## src/rtl/keypad_emulator.sv

```systemverilog
// Responder side of a 4x4 active-low matrix keypad: plays queued-free key presses as
// press bounce, hold, release bounce and release gap, pulling one row low per column drive.
module keypad_emulator #(
  parameter int unsigned BOUNCE_CYCLES = 16,
  parameter int unsigned BOUNCE_TOGGLE = 3,
  parameter int unsigned HOLD_CYCLES   = 2000000,
  parameter int unsigned GAP_CYCLES    = 2000000
) (
  input  logic       clk,
  input  logic       rst,
  input  logic [3:0] col,
  output logic [3:0] row,
  input  logic       press_valid,
  input  logic [3:0] press_key,
  output logic       press_ready,
  output logic       busy,
  output logic       done
);

  localparam int unsigned MaxBh  = (BOUNCE_CYCLES > HOLD_CYCLES) ? BOUNCE_CYCLES : HOLD_CYCLES;
  localparam int unsigned MaxBhg = (MaxBh > GAP_CYCLES) ? MaxBh : GAP_CYCLES;
  localparam int unsigned MaxLen = (MaxBhg > BOUNCE_TOGGLE) ? MaxBhg : BOUNCE_TOGGLE;
  localparam int unsigned Cw     = $clog2(MaxLen + 1);

  localparam int unsigned BounceLastI = (BOUNCE_CYCLES == 0) ? 0 : BOUNCE_CYCLES - 1;

  localparam logic [Cw-1:0] BounceLast = Cw'(BounceLastI);
  localparam logic [Cw-1:0] ToggleLast = Cw'(BOUNCE_TOGGLE - 1);
  localparam logic [Cw-1:0] HoldLast   = Cw'(HOLD_CYCLES - 1);
  localparam logic [Cw-1:0] GapLast    = Cw'(GAP_CYCLES - 1);
  localparam logic [Cw-1:0] CntOne     = Cw'(1);

  typedef enum logic [2:0] {
    StIdle,
    StPressBounce,
    StHold,
    StRelBounce,
    StGap
  } state_e;

  state_e        state_q, state_d;
  logic [Cw-1:0] cnt_q, cnt_d;
  logic [Cw-1:0] tog_q, tog_d;
  logic          contact_q, contact_d;
  logic [3:0]    key_q, key_d;

  always_ff @(posedge clk or posedge rst) begin
    if (rst) begin
      state_q   <= StIdle;
      cnt_q     <= '0;
      tog_q     <= '0;
      contact_q <= 1'b0;
      key_q     <= 4'h0;
    end else begin
      state_q   <= state_d;
      cnt_q     <= cnt_d;
      tog_q     <= tog_d;
      contact_q <= contact_d;
      key_q     <= key_d;
    end
  end

  always_comb begin
    state_d   = state_q;
    cnt_d     = cnt_q;
    tog_d     = tog_q;
    contact_d = contact_q;
    key_d     = key_q;
    unique case (state_q)
      StIdle: begin
        if (press_valid) begin
          key_d     = press_key;
          cnt_d     = '0;
          tog_d     = '0;
          contact_d = 1'b1;
          state_d   = (BOUNCE_CYCLES != 0) ? StPressBounce : StHold;
        end
      end
      StPressBounce, StRelBounce: begin
        if (cnt_q == BounceLast) begin
          cnt_d     = '0;
          tog_d     = '0;
          // Each phase starts from its settled contact value.
          contact_d = (state_q == StPressBounce);
          state_d   = (state_q == StPressBounce) ? StHold : StGap;
        end else begin
          cnt_d = cnt_q + CntOne;
          if (tog_q == ToggleLast) begin
            tog_d     = '0;
            contact_d = ~contact_q;
          end else begin
            tog_d = tog_q + CntOne;
          end
        end
      end
      StHold: begin
        if (cnt_q == HoldLast) begin
          cnt_d     = '0;
          tog_d     = '0;
          contact_d = 1'b0;
          state_d   = (BOUNCE_CYCLES != 0) ? StRelBounce : StGap;
        end else begin
          cnt_d = cnt_q + CntOne;
        end
      end
      StGap: begin
        if (cnt_q == GapLast) begin
          cnt_d   = '0;
          state_d = StIdle;
        end else begin
          cnt_d = cnt_q + CntOne;
        end
      end
      default: begin
        cnt_d     = '0;
        tog_d     = '0;
        contact_d = 1'b0;
        state_d   = StIdle;
      end
    endcase
  end

  always_comb begin
    press_ready = (state_q == StIdle);
    busy        = (state_q != StIdle);
    done        = (state_q == StGap) && (cnt_q == GapLast);
    row         = 4'hF;
    // Same-cycle col->row path; an unknown col bit never enables the pull-down.
    if (contact_q && (col[key_q[1:0]] == 1'b0)) begin
      row[key_q[3:2]] = 1'b0;
    end
  end

endmodule
```

## config.mk

```make
export PLATFORM = ihp-sg13g2
export DESIGN_NAME = keypad_emulator
export DESIGN_NICKNAME = d
export VERILOG_FILES = /design/src/rtl/keypad_emulator.sv
export SDC_FILE = /design/constraint.sdc
export NUM_CORES = 1
export LEC_CHECK = 0
export ABC_AREA = 1
export BUFFER_PORTS_ARGS = -buffer_cell sg13g2_buf_2
export CORE_MARGIN = 30
export CORE_UTILIZATION = 64
export CTS_BUF_LIST = sg13g2_buf_16
export DETAILED_ROUTE_END_ITERATION = 10
export PLACE_DENSITY = 0.87
export SETUP_SLACK_MARGIN = 0.5
export SYNTH_ARGS = -nofsm -noshare
export SYNTH_HDL_FRONTEND = slang
export SYNTH_SLANG_ARGS = --single-unit
export TNS_END_PERCENT = 30
```

## constraint.sdc

```tcl
create_clock -name clk -period 3.5 [get_ports clk]
set_input_delay 0.35 -clock clk [delete_from_list [all_inputs] [get_ports clk]]
set_output_delay 0.35 -clock clk [all_outputs]
set_load 0.01 [all_outputs]
```

==> results.json, run 1 <==
{
  "clk_pin_slew_worst_paths_ns": 0.02,
  "drv_slew": 0,
  "timing.final.hold_violations": 0,
  "grt-ovfl-total": 0,
  "antenna_cells": 0,
  "nFillCells": 303,
  "post-cts-setup-buffer-count": 0,
  "clock.fmax_mhz": 653,
  "tns_ns": 0,
  "core-area_mm2": 0.00715,
  "drt_iter0_drc": 170,
  "cts_buffers": 9,
  "dr.pass1.iters": 4,
  "synth_area_mm2": 0.00478,
  "place_ws_ns": 2.00,
  "port-buffer-count": 17,
  "netlist-cell-type-count": 25,
  "vias": 2291,
  "fin_nets": 379,
  "synth_nets": 341,
  "postSynthCellCount": 330,
  "tightest_slew_ns": 0.259,
  "post_cts_resize_count": 0,
  "cts_tree": "done",
  "vias_per_cell": 6.16,
  "arrival_ns": 1.57,
  "cp_slowest_cell": "nand4_1",
  "rsz0062_at_grt": "false",
  "crit_buf_inv": 0,
  "clock_tree.root_cell": "buf_16",
  "endpoint_kind": "flop",
  "crit_top_cell": "nand2_2",
  "drc": 0,
  "ys_seq_area_frac": 0.512,
  "cp_slowest_stage_delay_ns": 0.23,
  "start_util": 0.669,
  "die_w_um": 146,
  "crit_required_ns": 3.54,
  "vdd_drop_max_v": 0.00238,
  "clock-sinks": 50,
  "yosysWarningCount": 1,
  "fin_crit_sh": 0.438,
  "maxCapViolCount": 0,
  "min_path_type": "flop to flop",
  "drive_above_1_share": 0.121,
  "drtAntennaViolNets": 0,
  "cp_max_fo": 5,
  "htree_levels": 3,
  "num_rows": 22,
  "path_class": "flop to flop",
  "avgSynthCellArea_um2": 14.5,
  "dpl.hpwl_um": 6280,
  "skew_ns": 0.00275,
  "maxSlewHeadroom": 0.897,
  "cp_top_family": "simple AND/OR/NAND/NOR gates",
  "grt_start_max_net_pins": 9,
  "grt_first_pass_wirelength_um": 13200,
  "die-area_mm2": 0.0214,
  "synth_flop_cell": "dfrbpq_1",
  "grtUsageTotal": 0.0521,
  "setup_viol": 0,
  "pin_count": 18,
  "antenna_found_initial": 0,
  "grt_pass1_vias": 2204,
  "clockBufferDepth": 2,
  "dieHeight_um": 146,
  "finalWorstSetupSlack_ns": 1.97,
  "n_tap_cell": 0,
  "wl_um": 8270,
  "power.leakage_nw": 140,
  "p_per_area_mw_per_mm2": 337,
  "ys_ff_latch": 50,
  "syn_to_final_growth_pct": 13.9,
  "cts_hold_buf": 0,
  "status": "finished clean",
  "crit_path_start_kind": "flop",
  "wl_per_cell_um": 22.2,
  "clk_latency_ns": 0.16,
  "period_minus_slack_ns": 1.53,
  "drv_fanout": 0,
  "place_congestion": 0.490,
  "path_cells": "nand2_2 -> nor2_2 -> nand2_2 -> nor2_2 -> nand2_2 -> nand2_2 -> nand4_1 -> nor3_2 -> nand3_1 -> nand2_1 -> nand2_1 -> nor2b_1"
}
## cells in the mapped netlist (all sizes together), types with 2 or more instances
cell type  number  area, um2
nor2           55        414
dfrbpq         50       2450
inv            49        269
nand2          49        385
nor3           38        381
nand3          18        163
a21oi          17        154
o21ai          15        136
nor2b           9       81.6
nand4           8       87.1
nor4            5       54.4
and2            4       36.3
nand2b          3       32.7
and3            2       25.4
mux2            2       36.3
nand3b          2       25.4
## layout by cell type (no fill, tap or decap), drive strengths merged
cell,instances
inv,55
nor2,55
dfrbpq,50
nand2,49
nor3,38
buf,37
nand3,18
a21oi,17
o21ai,15
nor2b,9
nand4,8
nor4,5
and2,4
nand2b,3
nand3b,2
and3,2
mux2,2
a221oi,1
a21o,1
xnor2,1
## layout make-up
cell class,count,area [um2],area share
timing repair buffer,28,234,0.0430
sequential,50,2450,0.450
clock inverter,6,32.7,0.00600
multi-input combinational,230,2050,0.377
inverter,49,269,0.0493
clock buffer,9,408,0.0750
## per-stage QoR
stage | cell area, um2 | total power, mW | utilization | std cells | hold slack [ns]
CTS | 5450 | 1.84 | 0.762 | 372 | 0.312
global route | 5450 | 1.91 | 0.762 | 372 | 0.333
finish | 5450 | 1.84 | 0.762 | 372 | 0.308
detailed placement | 5010 | 1.28 | 0.701 | 357 | 0.303
floorplan | 4780 | 1.18 | - | 330 | 0.276
global placement | 5010 | 1.27 | 0.701 | 357 | 0.299
## worst register-to-register path, stage delays in order (launching register included)
cell and delay [ns]:
dfrbpq_1 0.21, nand2_2 0.07, nor2_2 0.10, nand2_2 0.12
nor2_2 0.07, nand2_2 0.08, nand2_2 0.06, nand4_1 0.23
nor3_2 0.18, nand3_1 0.14, nand2_1 0.06, nand2_1 0.05
nor2b_1 0.05
## registers in the layout (all words and copies together) (netlist names)
signal	flops
key_q	4
state_q	3
tog_q	21
contact_q	1
cnt_q	21
## kinds of logic (layout without fill, tap and decap cells)
group | after synthesis | in the layout | synth area share
buffers and inverters | 50 | 92 | 0.0581
and+or+nand+nor | 193 | 193 | 0.353
muxes | 2 | 2 | 0.00759
xor gates and xnor gates | 1 | 1 | 0.00304
AOI/OAI and AO/OA | 34 | 34 | 0.0664
DFF | 50 | 50 | 0.512
## layer usage
layer	vias to the layer above	global-route usage	wire length, um
Metal3	62	0.0750	3340
Metal4	0	0	275
Metal2	1025	0.141	4660
Metal5	-	0	0
Metal1	1204	-	-
## power by group
part           internal [mW]  switching, mW
logic                  0.119          0.246
clock network          0.379          0.168
registers              0.886         0.0400
## final timing paths
| path | to | startpoint | slack [ns] | depth (start not counted) |
|---|---|---|---|---|
| min reg2reg | tog_q[17]$_DFFE_PP0P_ | tog_q[17]$_DFFE_PP0P_ | 0.31 | 2 |
| max in group asynchronous | tog_q[0]$_DFFE_PP0P_ | rst | 2.48 | 4 |
| min in group asynchronous | cnt_q[10]$_DFFE_PP0P_ | rst | 0.47 | 2 |
| max reg2reg | tog_q[20]$_DFFE_PP0P_ | cnt_q[1]$_DFFE_PP0P_ | 1.97 | 12 |
| max | tog_q[20]$_DFFE_PP0P_ | cnt_q[1]$_DFFE_PP0P_ | 1.97 | 12 |
| min | tog_q[17]$_DFFE_PP0P_ | tog_q[17]$_DFFE_PP0P_ | 0.31 | 2 |
No activity file was read; power rests on OpenSTA's default activity.
==> run 2, diff against run 1 <==
--- a/config.mk
+++ b/config.mk
@@ -5,13 +5,13 @@
 export SDC_FILE = /design/constraint.sdc
 export NUM_CORES = 1
 export LEC_CHECK = 0
-export ABC_AREA = 1
+export ABC_AREA = 0
 export BUFFER_PORTS_ARGS = -buffer_cell sg13g2_buf_2
 export CORE_MARGIN = 30
-export CORE_UTILIZATION = 64
+export CORE_UTILIZATION = 61
 export CTS_BUF_LIST = sg13g2_buf_16
 export DETAILED_ROUTE_END_ITERATION = 10
-export PLACE_DENSITY = 0.87
+export PLACE_DENSITY = 0.82
 export SETUP_SLACK_MARGIN = 0.5
 export SYNTH_ARGS = -nofsm -noshare
 export SYNTH_HDL_FRONTEND = slang
==> constraint.sdc (replaced) <==
create_clock -name clk -period 1.45 [get_ports clk]
set_input_delay 0.145 -clock clk [delete_from_list [all_inputs] [get_ports clk]]
set_output_delay 0.145 -clock clk [all_outputs]
set_load 0.01 [all_outputs]
==> run 2 against run 1 <==
Compared with the run above: worst hold slack worse by 0.12 ns; clock power is 140% higher; via count is 24% higher; register-to-register slack worse by 1.9 ns; synthesized area is 11% higher; critical path depth is 3 lower; first-iteration DRC count is 48% higher; routed wire length is 31% higher; global-route usage is 0.76 points higher; synthesized cell count is 3.0% lower.
==> results.json, run 2 <==
{
  "endpoint_kind": "flop",
  "status": "finished clean",
  "power.leakage_nw": 172,
  "syn_to_final_growth_pct": 23.5,
  "clock-sinks": 50,
  "die_w_um": 153,
  "tns_ns": 0,
  "cp_max_fo": 4,
  "crit_buf_inv": 3,
  "htree_levels": 3,
  "drtAntennaViolNets": 0,
  "netlist-cell-type-count": 35,
  "place_ws_ns": 0.00792,
  "postSynthCellCount": 320,
  "yosysMostFrequentCell": "dfrbpq_1",
  "synth_area_leaders": "dfrbpq_1 46%, o21ai_1 6.2%, nand2_1 4.2%",
  "crit_required_ns": 1.49,
  "timing.final.hold_violations": 0,
  "period_minus_slack_ns": 1.39,
  "avgSynthCellArea_um2": 16.6,
  "rsz0062_at_grt": "true",
  "dr.pass1.iters": 4,
  "crit_path_start_kind": "flop",
  "dieHeight_um": 153,
  "p_per_area_mw_per_mm2": 808,
  "wl_um": 10800,
  "place_congestion": 0.515,
  "cp_top_family": "simple AND/OR/NAND/NOR gates",
  "drt_iter0_drc": 251,
  "yosysWarningCount": 1,
  "skew_ns": 0.00237,
  "maxSlewHeadroom": 0.875,
  "synth_flop_cell": "dfrbpq_1",
  "port-buffer-count": 17,
  "yosysTopAreaCell": "dfrbpq_1",
  "clk_latency_ns": 0.16,
  "layout_common_cells": "56 x buf_1, 37 x dfrbpq_1, 36 x o21ai_1",
  "grt_first_pass_wirelength_um": 16300,
  "grt-ovfl-total": 0,
  "drive_above_1_share": 0.223,
  "min_path_type": "input port to flop",
  "top_regs": "cnt_q (21), tog_q (21), key_q (4)",
  "drc": 0,
  "clock_tree.root_cell": "buf_16",
  "synth_commonest_cells": "50 x dfrbpq_1, 36 x o21ai_1, 31 x nand2_1",
  "ys_ff_latch": 50,
  "synth_area_mm2": 0.00530,
  "antenna_cells": 0,
  "vias": 2831,
  "finalWorstSetupSlack_ns": 0.0632,
  "drv_fanout": 0,
  "fin_nets": 423,
  "placed_cells": 362,
  "cp_slowest_stage_delay_ns": 0.19,
  "grt_start_max_net_pins": 9,
  "pin_count": 18,
  "vdd_drop_max_v": 0.0121,
  "cts_tree": "done",
  "core-area_mm2": 0.00840,
  "clock.fmax_mhz": 721,
  "fin_crit_sh": 0.956,
  "setup_viol": 0,
  "n_tap_cell": 0,
  "antenna_found_initial": 0,
  "layout_commonest_cell": "buf_1",
  "maxCapViolCount": 0,
  "stdcell_count": 417,
  "tightest_slew_ns": 0.312,
  "cts_hold_buf": 0,
  "arrival_ns": 1.43,
  "vias_per_cell": 6.79,
  "grt_pass1_vias": 2607,
  "die-area_mm2": 0.0235,
  "cts_buffers": 9,
  "clockBufferDepth": 2,
  "cp_slowest_cell": "dfrbpq_2",
  "synthDominantCellAreaShare": 0.462,
  "ys_seq_area_frac": 0.462,
  "wl_per_cell_um": 26.0,
  "grtUsageTotal": 0.0597,
  "path_class": "flop to flop",
  "clk_pin_slew_worst_paths_ns": 0.02,
  "dpl.hpwl_um": 6690,
  "num_rows": 24,
  "path_cells": "nand4_1 -> buf_4 -> buf_8 -> nor4_2 -> a21o_1 -> buf_2 -> mux2_1 -> nor3_2 -> nand2b_1",
  "drv_slew": 0,
  "start_util": 0.630,
  "synth_nets": 331,
  "postLayoutCoreUtil": 0.778
}
run 2: worst reg2reg max path: stages, from the launching register on:
cell      delay (ns)
dfrbpq_2        0.19
nand4_1         0.14
buf_4           0.12
buf_8           0.07
nor4_2          0.13
a21o_1          0.19
buf_2           0.11
mux2_1          0.16
nor3_2          0.07
nand2b_1        0.08
run 2: worst paths after layout:
| kind | start | to | slack (ns) | cells past startpoint |
|---|---|---|---|---|
| min in group asynchronous | rst | cnt_q[7]$_DFFE_PP0P_ | 0.20 | 2 |
| worst max-delay path | cnt_q[0]$_DFFE_PP0P_ | contact_q$_DFFE_PP0P_ | 0.06 | 9 |
| worst min-delay path | press_key[2] | key_q[2]$_DFFE_PP0P_ | 0.19 | 2 |
| worst min register to register | tog_q[16]$_DFFE_PP0P_ | tog_q[16]$_DFFE_PP0P_ | 0.32 | 2 |
| max in group asynchronous | rst | cnt_q[12]$_DFFE_PP0P_ | 0.77 | 4 |
| worst max register to register | cnt_q[0]$_DFFE_PP0P_ | contact_q$_DFFE_PP0P_ | 0.06 | 9 |
run 2: report_power, final:
part	internal, mW	switching, mW
combinational	0.655	0.675
clock	0.916	0.400
sequential	2.40	0.237
run 2: metal layers:
| metal | part of all wire | GRT usage | wire length [um] |
|---|---|---|---|
| Metal5 | 0.0042 | 0 | 45 |
| Metal4 | 0.060 | 0.00191 | 652 |
| Metal3 | 0.41 | 0.0881 | 4450 |
| Metal2 | 0.52 | 0.157 | 5680 |
run 2: per-stage QoR:
step                      power [mW]  hold WS (ns)  cell area [um2]
after global routing            5.50         0.173             6540
after detailed placement        3.67         0.307             5580
after global placement          3.63         0.296             5580
after CTS                       5.17         0.170             6430
final                           5.28         0.187             6540
after floorplan                 3.38         0.276             5320
run 2: kinds of logic after synthesis:
| logic type | Yosys count | synth area share |
|---|---|---|
| simple gates | 150 | 0.275 |
| mux | 12 | 0.0452 |
| compound gates | 69 | 0.124 |
| flops | 50 | 0.462 |
| xor+xnor | 17 | 0.0466 |
| buf+inv | 22 | 0.0466 |
run 2: layout make-up:
cell class | instances | area [um2]
multi-input combinational | 248 | 2710
sequential | 50 | 2470
fill | 311 | 1860
timing repair buffer | 94 | 858
clock buffer | 9 | 408
inverter | 9 | 50.8
clock inverter | 7 | 38.1
run 2: what timing repair did:
| item | 4_1_cts | 5_1_grt |
|---|---|---|
| gates resized for setup | 37 | 13 |
| cloned | 0 | 0 |
| setup buffers | 31 | 8 |
| pin swaps | 29 | 12 |
| endpoints found under the setup margin | 57 | 57 |
==> run 3, diff against run 2 <==
--- a/config.mk
+++ b/config.mk
@@ -7,12 +7,13 @@
 export LEC_CHECK = 0
 export ABC_AREA = 0
 export BUFFER_PORTS_ARGS = -buffer_cell sg13g2_buf_2
+export CORE_ASPECT_RATIO = 1.4
 export CORE_MARGIN = 30
-export CORE_UTILIZATION = 61
+export CORE_UTILIZATION = 36
 export CTS_BUF_LIST = sg13g2_buf_16
 export DETAILED_ROUTE_END_ITERATION = 10
-export PLACE_DENSITY = 0.82
 export SETUP_SLACK_MARGIN = 0.5
+export SKIP_CTS_REPAIR_TIMING = 1
 export SYNTH_ARGS = -nofsm -noshare
 export SYNTH_HDL_FRONTEND = slang
 export SYNTH_SLANG_ARGS = --single-unit
==> run 3 against run 2 <==
Compared with the run above: worst hold slack lost 0.013 ns; first-iteration DRC count fell by 53%; critical path depth unchanged; total power is 2.6% lower; register-to-register slack better by 0.03 ns; worst setup slack improved by 0.030 ns; global-route usage shrank 2.2 points; utilization decreased by 33 points; clock power is essentially flat; critical endpoint is now cnt_q[8]$_DFFE_PP0P_.
==> results.json, run 3 (synthesis gave the netlist of run 2 again) <==
{
  "dieHeight_um": 204,
  "finalPower_mw": 5.15,
  "p_seq_frac": 0.512,
  "vias_per_cell": 6.29,
  "p_per_area_mw_per_mm2": 803,
  "drtAntennaViolNets": 0,
  "timing.rr.end": "cnt_q[8]$_DFFE_PP0P_",
  "cts_buffers": 9,
  "antenna_found_initial": 0,
  "switchingPower_mw": 1.23,
  "htree_levels": 3,
  "fin_nets": 413,
  "power.leakage_nw": 528,
  "period_minus_slack_ns": 1.36,
  "rsz0062_at_grt": "true",
  "cp_top_family": "simple AND/OR/NAND/NOR gates",
  "arrival_ns": 1.39,
  "clk_pin_slew_worst_paths_ns": 0.02,
  "top_regs": "cnt_q (21), tog_q (21), key_q (4)",
  "crit_buf_inv": 3,
  "crit_required_ns": 1.48,
  "min_path_cells": 2,
  "r2r-start": "cnt_q[6]$_DFFE_PP0P_",
  "endpoint_kind": "flop",
  "drc": 0,
  "place_congestion": 0.453,
  "cp_max_fo": 6,
  "drv_slew": 0,
  "clock_tree.root_cell": "buf_16",
  "drt_iter0_drc": 118,
  "maxSlewHeadroom": 0.885,
  "drive_above_1_share": 0.182,
  "clkPwrFrac": 0.260,
  "switching_share": 0.239,
  "setup_viol": 0,
  "clk_latency_ns": 0.16,
  "timing.final.hold_violations": 0,
  "grt-ovfl-total": 0,
  "ff2ff_path_depth": 9,
  "die-area_mm2": 0.0331,
  "cp_slowest_stage_delay_ns": 0.23,
  "path_cells": "nand3_1 -> or2_1 -> buf_1 -> buf_8 -> nor2_2 -> buf_1 -> nand2_1 -> xor2_1 -> a21oi_1",
  "syn_to_final_growth_pct": 21.1,
  "layout_commonest_cell": "buf_1",
  "die_w_um": 163,
  "whs_ns": 0.175,
  "start_util": 0.370,
  "tns_ns": 0,
  "hold_end": "key_q[2]$_DFFE_PP0P_",
  "tightest_slew_ns": 0.288,
  "layout_common_cells": "50 x buf_1, 37 x dfrbpq_1, 36 x o21ai_1",
  "antenna_cells": 0,
  "skew_ns": 0.00236,
  "wl_um": 9460,
  "min_path_type": "input port to flop",
  "internal_power_mw": 3.92,
  "crit_top_cell": "buf_1",
  "hold_path_startpoint": "press_key[2]",
  "r2r_slack_ns": 0.09,
  "vdd_drop_max_v": 0.00523,
  "clock-sinks": 50,
  "num_rows": 37,
  "grt_pass1_vias": 2297,
  "clock.fmax_mhz": 737,
  "cts_tree": "done",
  "dr.pass1.iters": 4,
  "clockBufferDepth": 2,
  "vias": 2558,
  "dpl.hpwl_um": 6850,
  "pin_count": 18,
  "maxCapViolCount": 0,
  "cp-startpoint": "cnt_q[6]$_DFFE_PP0P_",
  "drv_fanout": 0,
  "crit_path_start_kind": "flop",
  "port-buffer-count": 17,
  "wl_per_cell_um": 23.2,
  "core-area_mm2": 0.0143,
  "n_tap_cell": 0,
  "fin_crit_sh": 0.936,
  "cp_slowest_cell": "dfrbpq_1",
  "path_class": "flop to flop",
  "pwr-share-comb": 0.228,
  "status": "finished clean",
  "grt_start_max_net_pins": 9,
  "grtUsageTotal": 0.0377,
  "path_depth": 9,
  "grt_first_pass_wirelength_um": 14300
}
-- run 3: per-layer routing --
metal | vias to the layer above | routed length [um] | share of wire | track usage
Metal5 | - | 0 | 0 | 0
Metal4 | 0 | 340 | 0.036 | 0
Metal3 | 61 | 3250 | 0.34 | 0.0479
Metal2 | 1139 | 5870 | 0.62 | 0.110
Metal1 | 1358 | - | - | -
-- run 3: layout make-up --
| cell class | count | area (um2) |
|---|---|---|
| timing repair buffer | 84 | 789 |
| clock inverter | 7 | 38.1 |
| fill | 863 | 7890 |
| multi-input combinational | 248 | 2650 |
| inverter | 9 | 50.8 |
| sequential | 50 | 2470 |
| clock buffer | 9 | 408 |
-- run 3: power groups by stage --
stage | clock network (mW) | registers, mW | logic, mW
after floorplan | 0 | 2.59 | 0.790
after global placement | 0 | 2.64 | 1.01
after detailed placement | 0 | 2.65 | 1.02
after CTS | 1.37 | 2.63 | 1.03
after global routing | 1.42 | 2.67 | 1.30
final | 1.34 | 2.63 | 1.17
-- run 3: worst max path at each step --
| stage | endpoint | slack (ns) |
|---|---|---|
| finish | cnt_q[8]$_DFFE_PP0P_ | 0.09 |
| global route | cnt_q[8]$_DFFE_PP0P_ | 0.03 |
| CTS | done | 0.01 |
| detailed placement | tog_q[15]$_DFFE_PP0P_ | 0.04 |
| global placement | tog_q[15]$_DFFE_PP0P_ | 0.05 |
| floorplan | tog_q[20]$_DFFE_PP0P_ | 0.12 |
-- run 3: per-stage QoR --
| step | util | setup slack, ns | instance area, um2 | std cells |
|---|---|---|---|---|
| finish | 0.448 | 0.0929 | 6410 | 407 |
| global route | 0.448 | 0.0286 | 6410 | 407 |
| CTS | 0.421 | 0.0142 | 6010 | 374 |
| detailed placement | 0.389 | 0.0443 | 5570 | 358 |
| global placement | 0.389 | 0.0471 | 5570 | 358 |
| floorplan | - | 0.117 | 5320 | 320 |
